$ cat src/rtl/fb_port_arbiter.sv
// Shares the single-port framebuffer BRAM between the display scan-out reader and the host.
// Display has fixed priority; the host is guaranteed a slot after STARVE_MAX denied cycles.
module fb_port_arbiter #(
  parameter int unsigned ADDR_W     = 17,
  parameter int unsigned DATA_W     = 16,
  parameter int unsigned FB_DEPTH   = 76800,
  parameter int unsigned RD_LAT     = 1,
  parameter int unsigned STARVE_MAX = 8
) (
  input  logic              CLK,
  input  logic              RESET,
  input  logic              disp_req,
  input  logic [ADDR_W-1:0] disp_addr,
  output logic              disp_gnt,
  output logic              disp_rvalid,
  output logic [DATA_W-1:0] disp_rdata,
  input  logic              host_req,
  input  logic              host_we,
  input  logic [ADDR_W-1:0] host_addr,
  input  logic [DATA_W-1:0] host_wdata,
  output logic              host_gnt,
  output logic              host_rvalid,
  output logic [DATA_W-1:0] host_rdata,
  output logic              host_err,
  output logic              bram_en,
  output logic              bram_we,
  output logic [ADDR_W-1:0] bram_addr,
  output logic [DATA_W-1:0] bram_din,
  input  logic [DATA_W-1:0] bram_dout,
  output logic [15:0]       disp_miss_cnt,
  output logic [15:0]       host_err_cnt
);

  localparam logic [ADDR_W:0] LP_DEPTH  = (ADDR_W + 1)'(FB_DEPTH);
  localparam logic [7:0]      LP_STARVE = 8'(STARVE_MAX);

  logic [7:0]        r_wait_cnt;
  logic [RD_LAT:0]   r_tag_vld;
  logic [RD_LAT:0]   r_tag_host;
  logic              r_disp_rvalid, r_host_rvalid, r_host_err;
  logic [DATA_W-1:0] r_disp_rdata, r_host_rdata;
  logic              r_bram_en, r_bram_we;
  logic [ADDR_W-1:0] r_bram_addr;
  logic [DATA_W-1:0] r_bram_din;
  logic [15:0]       r_disp_miss_cnt, r_host_err_cnt;

  logic w_disp_gnt, w_host_gnt;
  logic w_disp_acc, w_host_acc, w_host_oor, w_host_bram, w_host_rd, w_rd, w_disp_miss;

  always_comb begin
    w_disp_gnt = 1'b0;
    w_host_gnt = 1'b0;
    if (!RESET) begin
      if (disp_req && host_req) begin
        if (r_wait_cnt < LP_STARVE) w_disp_gnt = 1'b1;
        else                        w_host_gnt = 1'b1;
      end else begin
        w_disp_gnt = disp_req;
        w_host_gnt = host_req;
      end
    end
  end

  assign w_disp_acc  = disp_req & w_disp_gnt;
  assign w_host_acc  = host_req & w_host_gnt;
  assign w_host_oor  = {1'b0, host_addr} >= LP_DEPTH;
  assign w_host_bram = w_host_acc & ~w_host_oor;
  assign w_host_rd   = w_host_bram & ~host_we;
  assign w_rd        = w_disp_acc | w_host_rd;
  assign w_disp_miss = disp_req & ~w_disp_gnt;

  always_ff @(posedge CLK) begin
    if (RESET) begin
      r_wait_cnt      <= '0;
      r_tag_vld       <= '0;
      r_tag_host      <= '0;
      r_disp_rvalid   <= 1'b0;
      r_host_rvalid   <= 1'b0;
      r_disp_rdata    <= '0;
      r_host_rdata    <= '0;
      r_host_err      <= 1'b0;
      r_bram_en       <= 1'b0;
      r_bram_we       <= 1'b0;
      r_bram_addr     <= '0;
      r_bram_din      <= '0;
      r_disp_miss_cnt <= '0;
      r_host_err_cnt  <= '0;
    end else begin
      if (!host_req || w_host_acc) r_wait_cnt <= '0;
      else if (w_disp_acc)         r_wait_cnt <= r_wait_cnt + 8'd1;

      r_bram_en <= w_disp_acc | w_host_bram;
      r_bram_we <= w_host_bram & host_we;
      if (w_disp_acc) begin
        r_bram_addr <= disp_addr;
      end else if (w_host_bram) begin
        r_bram_addr <= host_addr;
        r_bram_din  <= host_wdata;
      end

      r_host_err <= w_host_acc & w_host_oor;
      if (w_host_acc && w_host_oor && r_host_err_cnt != 16'hFFFF)
        r_host_err_cnt <= r_host_err_cnt + 16'd1;
      if (w_disp_miss && r_disp_miss_cnt != 16'hFFFF)
        r_disp_miss_cnt <= r_disp_miss_cnt + 16'd1;

      // Stage RD_LAT lines up with bram_dout for the read issued RD_LAT+1 edges earlier.
      r_tag_vld  <= {r_tag_vld[RD_LAT-1:0], w_rd};
      r_tag_host <= {r_tag_host[RD_LAT-1:0], w_host_rd};

      r_disp_rvalid <= r_tag_vld[RD_LAT] & ~r_tag_host[RD_LAT];
      r_host_rvalid <= r_tag_vld[RD_LAT] & r_tag_host[RD_LAT];
      if (r_tag_vld[RD_LAT] && !r_tag_host[RD_LAT]) r_disp_rdata <= bram_dout;
      if (r_tag_vld[RD_LAT] && r_tag_host[RD_LAT])  r_host_rdata <= bram_dout;
    end
  end

  assign disp_gnt      = w_disp_gnt;
  assign host_gnt      = w_host_gnt;
  assign disp_rvalid   = r_disp_rvalid;
  assign disp_rdata    = r_disp_rdata;
  assign host_rvalid   = r_host_rvalid;
  assign host_rdata    = r_host_rdata;
  assign host_err      = r_host_err;
  assign bram_en       = r_bram_en;
  assign bram_we       = r_bram_we;
  assign bram_addr     = r_bram_addr;
  assign bram_din      = r_bram_din;
  assign disp_miss_cnt = r_disp_miss_cnt;
  assign host_err_cnt  = r_host_err_cnt;

endmodule

$ cat config.mk
export PLATFORM = ihp-sg13g2
export DESIGN_NAME = fb_port_arbiter
export DESIGN_NICKNAME = d
export VERILOG_FILES = /design/src/rtl/fb_port_arbiter.sv
export SDC_FILE = /design/constraint.sdc
export NUM_CORES = 1
export LEC_CHECK = 0
export ABC_AREA = 1
export BUFFER_PORTS_ARGS = -buffer_cell sg13g2_buf_2
export CORE_MARGIN = 20
export CORE_UTILIZATION = 53
export DETAILED_ROUTE_END_ITERATION = 7
export PLACE_DENSITY = 0.83
export SLEW_MARGIN = 20
export SYNTH_ARGS = -nofsm -noshare
export SYNTH_HDL_FRONTEND = slang
export SYNTH_SLANG_ARGS = --single-unit
$ cat constraint.sdc
create_clock -name CLK -period 2.23 [get_ports CLK]
set_clock_uncertainty 0.1 [all_clocks]
set_input_delay 0.1115 -clock CLK [delete_from_list [all_inputs] [get_ports CLK]]
set_output_delay 0.1115 -clock CLK [all_outputs]
set_load 0.05 [all_outputs]
$ cat ihp-sg13g2_excerpts/config.mk
# Some lines of ihp-sg13g2/config.mk
# The design's config.mk overrides what is set with ?=.
export DONT_USE_CELLS += \
sg13g2_lgcp_1 \
sg13g2_sighold \
sg13g2_slgcp_1 \
sg13g2_dfrbp_2
export MIN_ROUTING_LAYER    ?= Metal2
export MAX_ROUTING_LAYER    ?= Metal5
$ cat ihp-sg13g2_excerpts/tech.lef
# Some lines of ihp-sg13g2/lef/sg13g2_tech.lef
LAYER Metal1
  TYPE ROUTING ;
  DIRECTION HORIZONTAL ;
  PITCH 0.42 ;
  WIDTH 0.16 ;
END Metal1
LAYER Metal2
  TYPE ROUTING ;
  DIRECTION VERTICAL ;
  PITCH 0.48 ;
  WIDTH 0.20 ;
END Metal2
LAYER Metal3
  TYPE ROUTING ;
  DIRECTION HORIZONTAL ;
  PITCH 0.42 ;
  WIDTH 0.20 ;
END Metal3
LAYER Metal4
  TYPE ROUTING ;
  DIRECTION VERTICAL ;
  PITCH 0.48 ;
  WIDTH 0.20 ;
END Metal4
LAYER Metal5
  TYPE ROUTING ;
  DIRECTION HORIZONTAL ;
  PITCH 0.42 ;
  WIDTH 0.20 ;
END Metal5
# Some lines of ihp-sg13g2/lef/sg13g2_stdcell.lef
SITE CoreSite
  CLASS CORE ;
  SIZE 0.48 BY 3.78 ;
END CoreSite
$ cat ihp-sg13g2_excerpts/setRC.tcl
# Some lines of ihp-sg13g2/setRC.tcl
# kohm/um and pF/um, for estimates until the routed wires are extracted.
set_layer_rc -layer Metal2 -resistance 2.53519E-03 -capacitance 1.69121E-04
set_layer_rc -layer Metal3 -resistance 1.54329E-03 -capacitance 1.82832E-04
set_layer_rc -layer Metal4 -resistance 6.31424E-04 -capacitance 1.66454E-04
set_layer_rc -layer Metal5 -resistance 6.84051E-04 -capacitance 8.57431E-05
set_wire_rc -signal -resistance 2.07259E-03 -capacitance 1.73072E-04
set_wire_rc -clock -resistance 2.48603E-03 -capacitance 1.44812E-04
$ cat ihp-sg13g2_excerpts/cells.lib
/* An excerpt, not the whole library; the values are those that the flow read. It holds, for a
   selection of cell families, the type with the most total area after synthesis of run 1. Some
   cells of the worst setup path after synthesis of run 1 are included. Some of that path's arcs
   have their delay table, with only the index points near the path's slews and loads. Further
   tables are examples, with their first few index points only. Other cells, attributes and tables
   are omitted. */
/* ihp-sg13g2/lib/sg13g2_stdcell_typ_1p20V_25C.lib */
library (sg13g2_stdcell_typ_1p20V_25C) {
  delay_model : table_lookup;
  capacitive_load_unit (1,pf);
  leakage_power_unit : "1pW";
  time_unit : "1ns";
  voltage_unit : "1V";
  input_threshold_pct_fall : 50;
  input_threshold_pct_rise : 50;
  nom_temperature : 25;
  nom_voltage : 1.2;
  output_threshold_pct_fall : 50;
  output_threshold_pct_rise : 50;
  slew_lower_threshold_pct_fall : 20;
  slew_lower_threshold_pct_rise : 20;
  slew_upper_threshold_pct_fall : 80;
  slew_upper_threshold_pct_rise : 80;
  operating_conditions (sg13g2_stdcell_typ_1p20V_25C) {
    process : 1;
    temperature : 25;
    voltage : 1.2;
  }
  lu_table_template (TIMING_DELAY_7x7ds1) {
    variable_1 : input_net_transition;
    variable_2 : total_output_net_capacitance;
  }
  power_lut_template (passive_POWER_7x1ds1) {
    variable_1 : input_transition_time;
  }
  cell (sg13g2_a21oi_1) {
    area : 9.072;
    cell_leakage_power : 114.477;
    pin (Y) {
      direction : "output";
      function : "!((A1*A2)+B1)";
    }
    pin (A1) {
      direction : "input";
      capacitance : 0.00301392;
    }
    pin (A2) {
      direction : "input";
      capacitance : 0.00304949;
    }
    pin (B1) {
      direction : "input";
      capacitance : 0.00287829;
    }
  }
  cell (sg13g2_a21oi_2) {
    area : 14.5152;
    pin (Y) {
      direction : "output";
      function : "!((A1*A2)+B1)";
      timing () {
        related_pin : "A1";
        timing_sense : negative_unate;
        timing_type : combinational;
        cell_rise (TIMING_DELAY_7x7ds1) {
          index_1 ("0.0186, 0.0966, 0.174");
          index_2 ("0.001, 0.0468, 0.078");
          values ( \
            "0.0426892, 0.17852, 0.269002", \
            "0.0672979, 0.210893, 0.301835", \
            "0.0802396, 0.238021, 0.330107" \
          );
        }
      }
    }
    pin (A1) {
      direction : "input";
      capacitance : 0.00581304;
    }
    pin (A2) {
      direction : "input";
      capacitance : 0.00608028;
    }
    pin (B1) {
      direction : "input";
      capacitance : 0.00564011;
    }
  }
  cell (sg13g2_buf_4) {
    area : 14.5152;
    pin (X) {
      direction : "output";
      function : "A";
      timing () {
        related_pin : "A";
        timing_sense : positive_unate;
        timing_type : combinational;
        cell_fall (TIMING_DELAY_7x7ds1) {
          index_1 ("0.0186, 0.0966");
          index_2 ("0.001, 0.0936");
          values ( \
            "0.0624446, 0.126646", \
            "0.0998451, 0.165055" \
          );
        }
      }
    }
    pin (A) {
      direction : "input";
      capacitance : 0.00370215;
    }
  }
  cell (sg13g2_dfrbpq_1) {
    area : 48.9888;
    cell_leakage_power : 510.516;
    pin (Q) {
      direction : "output";
      function : "IQ";
      timing () {
        related_pin : "CLK";
        timing_sense : non_unate;
        timing_type : rising_edge;
        cell_rise (TIMING_DELAY_7x7ds1) {
          index_1 ("0.0186, 0.0966");
          index_2 ("0.039, 0.0648, 0.108, 0.18");
          values ( \
            "0.264872, 0.336742, 0.456284, 0.655461", \
            "0.303134, 0.374646, 0.494267, 0.693571" \
          );
        }
      }
    }
    pin (CLK) {
      direction : "input";
      capacitance : 0.00276968;
      internal_power () {
        rise_power (passive_POWER_7x1ds1) {
          index_1 ("0.0186, 0.0966, 0.174");
          values ( \
            "0.0110468, 0.0106605, 0.0106869" \
          );
        }
      }
    }
    pin (D) {
      direction : "input";
      capacitance : 0.00141962;
    }
    pin (RESET_B) {
      direction : "input";
      capacitance : 0.00508666;
    }
    ff (IQ,IQN) {
      clear : "RESET_B'";
      clocked_on : "CLK";
      next_state : "D";
    }
  }
  cell (sg13g2_nand2_1) {
    area : 7.2576;
    cell_leakage_power : 81.2456;
    pin (Y) {
      direction : "output";
      function : "!(A*B)";
    }
    pin (A) {
      direction : "input";
      capacitance : 0.00288593;
    }
    pin (B) {
      direction : "input";
      capacitance : 0.00297812;
    }
  }
  cell (sg13g2_nand3_1) {
    area : 9.072;
    pin (Y) {
      direction : "output";
      function : "!(A*B*C)";
      timing () {
        related_pin : "A";
        timing_sense : negative_unate;
        timing_type : combinational;
        cell_fall (TIMING_DELAY_7x7ds1) {
          index_1 ("0.0966, 0.174");
          index_2 ("0.001, 0.0234");
          values ( \
            "0.0694206, 0.217081", \
            "0.0856332, 0.252329" \
          );
        }
      }
    }
    pin (A) {
      direction : "input";
      capacitance : 0.00287977;
    }
    pin (B) {
      direction : "input";
      capacitance : 0.00300949;
    }
    pin (C) {
      direction : "input";
      capacitance : 0.00297917;
    }
  }
  cell (sg13g2_nor3_2) {
    area : 16.3296;
    pin (Y) {
      direction : "output";
      function : "!(A+B+C)";
      timing () {
        related_pin : "C";
        timing_sense : negative_unate;
        timing_type : combinational;
        cell_rise (TIMING_DELAY_7x7ds1) {
          index_1 ("0.0186, 0.0966, 0.174, 0.3294, 0.6408");
          index_2 ("0.001, 0.0468, 0.078");
          values ( \
            "0.0462979, 0.253526, 0.390759", \
            "0.0695274, 0.282839, 0.420789", \
            "0.0837911, 0.313448, 0.451341", \
            "0.103388, 0.372808, 0.514885", \
            "0.131708, 0.469908, 0.631673" \
          );
        }
      }
    }
    pin (A) {
      direction : "input";
      capacitance : 0.00575969;
    }
    pin (B) {
      direction : "input";
      capacitance : 0.0057518;
    }
    pin (C) {
      direction : "input";
      capacitance : 0.00557185;
    }
  }
  cell (sg13g2_o21ai_1) {
    area : 9.072;
    cell_leakage_power : 126.64;
    pin (Y) {
      direction : "output";
      function : "!((A1+A2)*B1)";
    }
    pin (A1) {
      direction : "input";
      capacitance : 0.00337155;
    }
    pin (A2) {
      direction : "input";
      capacitance : 0.0033406;
    }
    pin (B1) {
      direction : "input";
      capacitance : 0.00320963;
    }
  }
}
## The excerpt's cells in the synthesized netlist of run 1

Instances and area:

| library cell | number | area of all instances (µm²) |
|---|---|---|
| dfrbpq_1 | 114 | 5,584.7 |
| a21oi_1 | 69 | 626.0 |
| o21ai_1 | 57 | 517.1 |
| nand2_1 | 55 | 399.2 |
| nand3_1 | 33 | 299.4 |
| a21oi_2 | 8 | 116.1 |
| nor3_2 | 6 | 98.0 |
| buf_4 | 2 | 29.0 |
| types not in the excerpt (21) | 237 | 2,153.2 |
| total | 581 | 9,822.7 |

## Cell delays on the worst setup path before layout of run 1

Ideal clock, no wire load.

| launch | value |
|---|---|
| path type | register -> register |
| clock arrival at the launching flip-flop | 0.0000 ns |

Arc by arc:

| library cell | arc | transitions | input transition (ns) | output load (pF) | arc delay (ns) | output arrival (ns) |
|---|---|---|---|---|---|---|
| dfrbpq_1 | CLK to Q | rise to rise | 0.0000 | 0.0702 | 0.3427 | 0.3427 |
| nand2_2 | A to Y | rise to fall | 0.2907 | 0.0136 | 0.1209 | 0.4636 |
| nor3_2 | C to Y | fall to rise | 0.0942 | 0.0132 | 0.1256 | 0.5892 |
| nand4_1 | A to Y | rise to fall | 0.1270 | 0.0136 | 0.1987 | 0.7879 |
| nor3_2 | C to Y | fall to rise | 0.2085 | 0.0161 | 0.1669 | 0.9548 |
| nand4_1 | A to Y | rise to fall | 0.1591 | 0.0133 | 0.2071 | 1.1619 |
| nor3_2 | C to Y | fall to rise | 0.2072 | 0.0094 | 0.1315 | 1.2934 |
| nand3_1 | A to Y | rise to fall | 0.1206 | 0.0036 | 0.0919 | 1.3853 |
| buf_4 | A to X | fall to fall | 0.0832 | 0.0253 | 0.1105 | 1.4958 |
| nand2_2 | A to Y | fall to rise | 0.0360 | 0.0346 | 0.0770 | 1.5729 |
| nand2_1 | A to Y | rise to fall | 0.0838 | 0.0059 | 0.0730 | 1.6459 |
| a21oi_2 | A1 to Y | fall to rise | 0.0758 | 0.0014 | 0.0620 | 1.7079 |

| at the end point | value |
|---|---|
| arrival | 1.7079 ns |
| required time | 2.0026 ns |
| path slack | 0.2947 ns |

==> flow_summary.toml, run 1 <==
[finish]
nNetsFinal = 1103
num-fill-cells = 636
seq_area_um2 = 5590
multiInputGateArea_um2 = 3520
utilization = 0.811
drive_gt1_frac = 0.276
area_growth_pct = 48.3
num_antenna_cells = 0

[synthesis]
synth-seq-cells = 114
synthTopCellsByArea = "dfrbpq_1 (57%), a21oi_1 (6.4%), o21ai_1 (5.3%), nand2_1 (4.1%), nor2_2 (3.5%)"
syn_area_um2 = 9820
yosys.area.top_type = "dfrbpq_1"
post_synth_num_cell_types = 29
ys_warn_count = 1
synth_sequential_area_ratio = 0.569
synthTopCellsByCount = "dfrbpq_1 (114), a21oi_1 (69), inv_1 (59)"
synth.avg_cell_area_um2 = 16.9
synthFlopType = "dfrbpq_1"
syn_inst = 581
post-synth-top-area-fraction = 0.569
yosysMostFrequentCell = "dfrbpq_1"

[setup_path]
reg2reg_from = "disp_miss_cnt[1]"
crit_path_start = "disp_miss_cnt[1]"
r2r_setup_slack_ns = -0.04
cp_slowest_cell = "dfrbpq_1"
arrival_ns = 2.47
setup.worst_path.start_class = "flop"
crit_required_ns = 2.43
timing.rr.end = "disp_miss_cnt[7]"
crit_top_cell = "buf_1"
worstSetupEndpointType = "flop"
critPathKind = "reg2reg"
critPathMaxStageDelay_ns = 0.23
worst-r2r-cell-count = 20
path_cells = "nand2_2 -> nor3_2 -> nand4_1 -> buf_1 -> buf_1 -> buf_1 -> buf_1 -> buf_1 -> buf_1 -> buf_1 -> buf_1 -> buf_1 -> buf_1 -> buf_1 -> buf_1 -> buf_1 -> xnor2_1 -> nand3_1 -> nand2_1 -> nor2_2"
crit_fanout = 4

[route]
ant_nets = 0
vias_per_cell = 5.45
vias = 5687
drt-wirelength-per-cell_um = 25.7
drtIter0Drc = 358
drcViolationCount = 0
drt_wl_total_um = 26900
drt_pass1_iterations = 4

[floorplanning]
rows = 35
core_area_um2 = 18000
nWellTaps = 0
start_util = 0.547
die_w_um = 176
dieArea_um2 = 31000
num_io_pins = 175
fp.dieH_um = 176

[placement]
gp_congestion = 0.587
io_buffers = 174
hpwl_um = 17300

[pwr]
ir_drop_uv = 5370
power_density_nw_per_um2 = 355
totalPowerFinal_w = 0.00517
p_leak_nw = 342

[clock_tree]
cts_buffers = 49
cts_sinks = 114
root_buffer = "buf_4"
htreeDepth = 5
clock_path_buffers = 3
clk_pin_slew_ns = 0.04
insertion_delay_ns = 0.42
cts_tree = "done"

[timing]
fmax_mhz = 441
worst_pin_slew_ns = 0.378
slew_headroom = 0.849
holdWs_ns = 0.0627
period_share = 1.02
setup_viol = 1
fin_ws_ns = -0.0372
drv_fanout = 1
slew_viol_final = 0
hold_violations = 0
fin_crit_ns = 2.27

[status]
violations = "fanout limit, setup timing"
status = "complete, but fails checks"

[worst_hold_path]
min_to = "host_err"
min_from = "host_addr[14]"
min_path_cells = 4
hp-class = "in2reg"

[grt]
grt_pass1_wl_um = 39500
antenna_found_initial = 0
grt_overflow = 0
grt_pass1_vias = 5546
grt_usage = 0.113
grt_max_degree = 17

[run]
cap_violations = 0
-- final cells by class --
type	count	area share
clock buffers	49	0.0588
clock inverters	14	0.00523
inverters	63	0.0257
multi-input cells	366	0.241
flip-flops and latches	114	0.383
tie cells	118	0.0588
repair buffers	320	0.227
-- layer usage --
layer	track usage	routed length (µm)
Metal2	0.318	14600
Metal3	0.140	9480
Metal4	0.0169	2720
Metal5	0	13
-- power breakdown --
part	total [W]	switching [W]	internal [W]
combinational	0.000538	0.000328	0.000211
clock	0.00173	0.000651	0.00108
sequential	0.00290	0.0000378	0.00286
total	0.00517	0.00102	0.00415
-- worst max-delay path by stage --
stage,endpoint,slack (ns),cells after the start
3_5_place_dp,host_err_cnt[7],0.05,12
4_1_cts,host_err_cnt[1],0.05,12
2_1_floorplan,host_err_cnt[10],0.29,11
6_report,disp_miss_cnt[7],-0.04,20
3_3_place_gp,host_err_cnt[0],0.22,12
5_1_grt,disp_miss_cnt[7],-0.22,20
-- sequential cells by signal, summed over array words and instances, names as in the netlist --
register / count
disp_rdata: 16
bram_en: 1
r_wait_cnt: 8
host_rvalid: 1
disp_rvalid: 1
r_tag_host: 2
disp_miss_cnt: 16
host_err: 1
host_err_cnt: 16
bram_din: 16
host_rdata: 16
bram_we: 1
bram_addr: 17
r_tag_vld: 2
-- worst max-delay path, delay by kind of cell (launching register included) --
kind	cells	cell delay, ns
buf+inv	13	0.98
simple gates	6	0.69
flops	1	0.23
xor+xnor	1	0.13
-- stage by stage --
stage	setup slack [ns]	instance area, µm²	std cells	setup TNS (ns)
after CTS	0.0460	14400	1019	0
after floorplan	0.295	10700	697	0
after global placement	0.216	12300	884	0
final	-0.0372	14600	1044	-0.0372
after detailed placement	0.0473	12300	884	0
after global routing	-0.224	14600	1044	-0.475
-- placed cells by master (no fill, tap or decap), types with 54 or more instances in the layout --
cell           count
dlygate4sd3_1     72
buf_2            180
buf_1             68
o21ai_1           57
nand2_1           54
inv_1             72
a21oi_1           69
dfrbpq_1         113
tiehi            114
-- timing repair --
item	CTS	global route
hold buffers	72	0
hold endpoints to repair	76	0
resized for setup	0	9
setup endpoints to repair	0	34
setup buffers	0	25
-- kinds of logic after synthesis --
| group | synth area share |
|---|---|
| buf+inv | 0.0733 |
| xor+xnor | 0.0325 |
| simple gates | 0.176 |
| compound gates | 0.148 |
| flops | 0.569 |
| other cells | 0.00148 |
No activity file was read; power rests on OpenSTA's default activity.
==> inputs of run 2 (changes only) <==
--- a/config.mk
+++ b/config.mk
@@ -9,6 +9,7 @@
 export BUFFER_PORTS_ARGS = -buffer_cell sg13g2_buf_2
 export CORE_MARGIN = 20
 export CORE_UTILIZATION = 53
+export CTS_BUF_LIST = sg13g2_buf_2
 export DETAILED_ROUTE_END_ITERATION = 7
 export PLACE_DENSITY = 0.83
 export SLEW_MARGIN = 20
==> run 2 against run 1 <==
  * The flow still finishes with violations (fanout limit, setup timing)
  * Design area is 2.7% lower
  * Cell count is 0.29% higher
  * Clock power fell by 41%
  * Sequential power barely moved
  * Total power down 14%
  * Largest cell class unchanged
  * Highest routed layer is now Metal4
==> flow_summary.toml, run 2 (synthesis gave the netlist of run 1 again) <==
[status]
status = "complete, but fails checks"
violations = "fanout limit, setup timing"

[pwr]
p_int_w = 0.00351
p_clk_frac = 0.230
seq_power_share = 0.649
p_switching_w = 0.000940
totalPowerFinal_w = 0.00445
switching_share = 0.211
p_leak_nw = 346
ir_drop_uv = 4570
power_density_nw_per_um2 = 314
power.share.combinational = 0.121

[setup_path]
critPathKind = "reg2reg"
crit_required_ns = 2.42
setup.worst_path.start_class = "flop"
arrival_ns = 2.52
crit_fanout = 4
worstSetupEndpointType = "flop"

[clock_tree]
htreeDepth = 5
cts_buffers = 49
cts_sinks = 114
cts_tree = "done"
clock_path_buffers = 3
insertion_delay_ns = 0.41
clk_pin_slew_ns = 0.05
root_buffer = "buf_2"

[finish]
final_common_cell = "buf_2"
largest_reg_flops = 17
num_antenna_cells = 0
fin_cells = 1047
final_cell_area_um2 = 14200
nNetsFinal = 1106
final_cell_mix = "buf_2 (231), tiehi (114), dfrbpq_1 (113)"
drive_gt1_frac = 0.276
area_growth_pct = 44.4

[timing]
hold_violations = 0
setup_viol = 1
fin_crit_ns = 2.33
fmax_mhz = 429
worst_pin_slew_ns = 0.403
period_share = 1.04
setup-tns-final_ns = -0.0984
fin_ws_ns = -0.0984
slew_headroom = 0.839
drv_fanout = 1
slew_viol_final = 0

[floorplanning]
core_area_um2 = 18000
fp.dieH_um = 176
nWellTaps = 0
start_util = 0.547
dieArea_um2 = 31000
num_io_pins = 175
die_w_um = 176
rows = 35

[route]
drt-wirelength-per-cell_um = 25.9
drt_wl_total_um = 27100
drcViolationCount = 0
vias_per_cell = 5.47
ant_nets = 0
drtIter0Drc = 357
vias = 5729
drt_pass1_iterations = 4

[placement]
io_buffers = 174
dpl_worst_slack_ns = 0.0473
hpwl_um = 17300
dpl.cell_count = 884
postPlaceCellArea_um2 = 12300
gp_congestion = 0.587

[grt]
grt_usage = 0.114
grt_overflow = 0
grt_pass1_wl_um = 39800
grt_max_degree = 17
grt_pass1_vias = 5585
antenna_found_initial = 0

[worst_hold_path]
hp-class = "in2reg"

[run]
cap_violations = 0
-- run 2: cell types whose count changed in the layout (fill, tap and decap cells not counted) --
cell and delta:
inv_2 -1, buf_2 +51, buf_1 +1, inv_1 +1, buf_8 -16, buf_4 -33
-- run 2: worst paths after layout --
kind,from,end,slack (ns),depth (start not counted)
max,disp_miss_cnt[1],disp_miss_cnt[7],-0.1,21
min,host_we,r_tag_host[0],0.13,3
max reg2reg,disp_miss_cnt[1],disp_miss_cnt[7],-0.1,21
min reg2reg,r_tag_host[0],r_tag_host[1],0.15,1
-- run 2: area by class of cell --
type                    count  area [µm²]
repair buffers            323        3330
inverters                  63         372
clock buffers              49         445
multi-input cells         366        3520
tie cells                 118         856
fillers                   695        3790
flip-flops and latches    114        5590
clock inverters            14        76.2
-- run 2: what timing repair did --
action / CTS / global route
hold buffers: 72 / 0
endpoints found under the hold margin: 76 / 0
resized for setup: 0 / 9
setup buffers: 0 / 28
setup endpoints to repair: 0 / 34
-- run 2: layer usage --
metal | routed length (µm) | track usage
Metal5 | 0 | 0
Metal4 | 2630 | 0.0166
Metal3 | 9570 | 0.141
Metal2 | 14900 | 0.322
-- run 2: critical path: stages, from the launching register on --
cell,delay (ns)
dfrbpq_1,0.24
nand2_2,0.10
nor3_2,0.14
nand4_1,0.21
buf_1,0.11
buf_1,0.08
buf_1,0.07
buf_1,0.08
buf_1,0.07
buf_1,0.08
buf_1,0.07
buf_1,0.08
buf_1,0.08
buf_1,0.07
buf_1,0.06
buf_1,0.07
buf_1,0.07
buf_1,0.09
xnor2_1,0.08
nand3_1,0.12
nand2_1,0.08
nor2_2,0.03
-- run 2: per-stage QoR --
step / hold slack [ns] / utilization
final: 0.130 / 0.789
after global routing: 0.0822 / 0.789
after CTS: 0.0532 / 0.776
after detailed placement: 0.150 / 0.682
after global placement: 0.147 / 0.682
after floorplan: 0.0674 / -
-- run 2: power groups by stage --
stage,sequential (W),combinational [W],clock [W]
2_1_floorplan,0.00304,0.000169,0
3_3_place_gp,0.00292,0.000420,0
3_5_place_dp,0.00293,0.000430,0
4_1_cts,0.00289,0.000512,0.00102
5_1_grt,0.00289,0.000576,0.00114
6_report,0.00289,0.000538,0.00102
==> inputs of run 3 (changes only) <==
--- a/config.mk
+++ b/config.mk
@@ -11,8 +11,10 @@
 export CORE_UTILIZATION = 53
 export CTS_BUF_LIST = sg13g2_buf_2
 export DETAILED_ROUTE_END_ITERATION = 7
+export MAX_ROUTING_LAYER = Metal4
 export PLACE_DENSITY = 0.83
 export SLEW_MARGIN = 20
 export SYNTH_ARGS = -nofsm -noshare
 export SYNTH_HDL_FRONTEND = slang
 export SYNTH_SLANG_ARGS = --single-unit
+export TNS_END_PERCENT = 1
==> run 3 against run 2 <==
  * The run ends with fanout limit unresolved
  * First-iteration DRC count increased by 0.28%
  * Maximum frequency increased by 10%
  * Sequential power about the same
  * Wire length decreased by 3.1%
  * Combinational power about the same
  * Non-clock buffer count decreased by 18
  * Register-to-register slack improved by 0.21 ns
  * Design area decreased by 0.91%
  * Worst hold slack got worse by 0.010 ns
  * Cell count decreased by 1.7%
==> flow_summary.toml, run 3 (synthesis gave the netlist of run 1 again) <==
[pwr]
ir_drop_uv = 4520
p_int_w = 0.00351
p_switching_w = 0.000937
seq_power_share = 0.649
power.share.combinational = 0.120
power_density_nw_per_um2 = 316
switching_share = 0.211
p_clk_frac = 0.230
totalPowerFinal_w = 0.00445
p_leak_nw = 352

[clock_tree]
htreeDepth = 5
clk_pin_slew_ns = 0.06
clock_path_buffers = 3
cts_tree = "done"
cts_sinks = 114
root_buffer = "buf_2"
insertion_delay_ns = 0.41
cts_buffers = 49

[route]
drcViolationCount = 0
drtIter0Drc = 358
drt_wl_total_um = 26300
vias = 5606
ant_nets = 0
vias_per_cell = 5.45
drt_pass1_iterations = 4
drt-wirelength-per-cell_um = 25.6

[setup_path]
crit_top_cell = "nor3_2"
critPathKind = "reg2reg"
critPathMaxStageDelay_ns = 0.25
path_cells = "nand2_2 -> nor3_2 -> nand4_1 -> nor3_2 -> nand4_1 -> buf_2 -> nor3_2 -> nand3_1 -> buf_1 -> buf_2 -> nand3_1 -> nand2_1 -> nor2_1"
cp_slowest_cell = "dfrbpq_1"
setup.worst_path.start_class = "flop"
crit_fanout = 8
arrival_ns = 2.29
worstSetupEndpointType = "flop"
crit_required_ns = 2.40

[grt]
antenna_found_initial = 0
grt_usage = 0.158
grt_overflow = 0
grt_pass1_vias = 5594
grt_pass1_wl_um = 39900
grt_max_degree = 17

[timing]
drv_fanout = 1
setup_viol = 0
slew_viol_final = 0
fin_crit_ns = 2.12
slew_headroom = 0.851
fmax_mhz = 472
period_share = 0.950
holdWs_ns = 0.119
worst_pin_slew_ns = 0.375
hold_violations = 0

[finish]
multiInputGateArea_um2 = 3520
area_growth_pct = 43.1
final_cell_mix = "buf_2 (232), tiehi (114), dfrbpq_1 (113)"
largest_reg_flops = 17
utilization = 0.782
drive_gt1_frac = 0.282
num_antenna_cells = 0
final_common_cell = "buf_2"
seq_area_um2 = 5590
num-fill-cells = 712
nNetsFinal = 1088

[placement]
hpwl_um = 17300
gp_congestion = 0.735
io_buffers = 174

[floorplanning]
fp.dieH_um = 176
num_io_pins = 175
die_w_um = 176
rows = 35
dieArea_um2 = 31000
nWellTaps = 0
start_util = 0.547
core_area_um2 = 18000

[status]
status = "complete, but fails checks"
violations = "fanout limit"

[run]
cap_violations = 0

[worst_hold_path]
hp-class = "in2reg"
==> run 3: final timing paths <==
path	start	to	slack (ns)	cells past startpoint
min	host_addr[14]	host_err	0.12	4
max reg2reg	host_err_cnt[0]	host_err_cnt[0]	0.11	13
min reg2reg	r_tag_vld[0]	r_tag_vld[1]	0.15	1
max	host_err_cnt[0]	host_err_cnt[0]	0.11	13
==> run 3: what timing repair did <==
item | 4_1_cts | 5_1_grt
hold buffers | 72 | 0
hold endpoints to repair | 76 | 0
setup endpoints to repair | 0 | 34
setup buffers | 0 | 10
resized for setup | 0 | 10
==> run 3: cell type report <==
type,instances,share of cell area
Inverter,63,0.0265
Clock buffer,49,0.0316
Multi-Input combinational cell,366,0.250
Sequential cell,114,0.398
Tie cell,118,0.0609
Clock inverter,14,0.00542
Timing Repair Buffer,305,0.228
==> run 3: stage by stage <==
stage	cell area, µm²	TNS, ns	instances	setup WS [ns]
finish	14100	0	1029	0.112
global route	14100	-0.386	1029	-0.0605
CTS	13900	0	1019	0.0172
detailed placement	12300	0	884	0.0473
global placement	12300	0	884	0.216
floorplan	10700	0	697	0.295
==> run 3: routing by layer <==
metal / routed length [µm] / GRT usage / up-vias
Metal2: 14600 / 0.322 / 2559
Metal4: 2300 / 0.0167 / 0
Metal3: 9440 / 0.141 / 290
Metal1: - / - / 2757
Metal5: 0 / - / -
==> run 3: power groups by stage <==
stage | Combinational, W | Clock [W] | Sequential (W)
floorplan | 0.000169 | 0 | 0.00304
global placement | 0.000420 | 0 | 0.00292
detailed placement | 0.000430 | 0 | 0.00293
CTS | 0.000512 | 0.00102 | 0.00289
global route | 0.000575 | 0.00114 | 0.00289
finish | 0.000536 | 0.00102 | 0.00289
==> run 3: worst max-delay path: cells and delay by family (launching register included) <==
| family | cells | cell delay, ns |
|---|---|---|
| and+or+nand+nor | 10 | 1.22 |
| buffers and inverters | 3 | 0.43 |
| DFF | 1 | 0.25 |
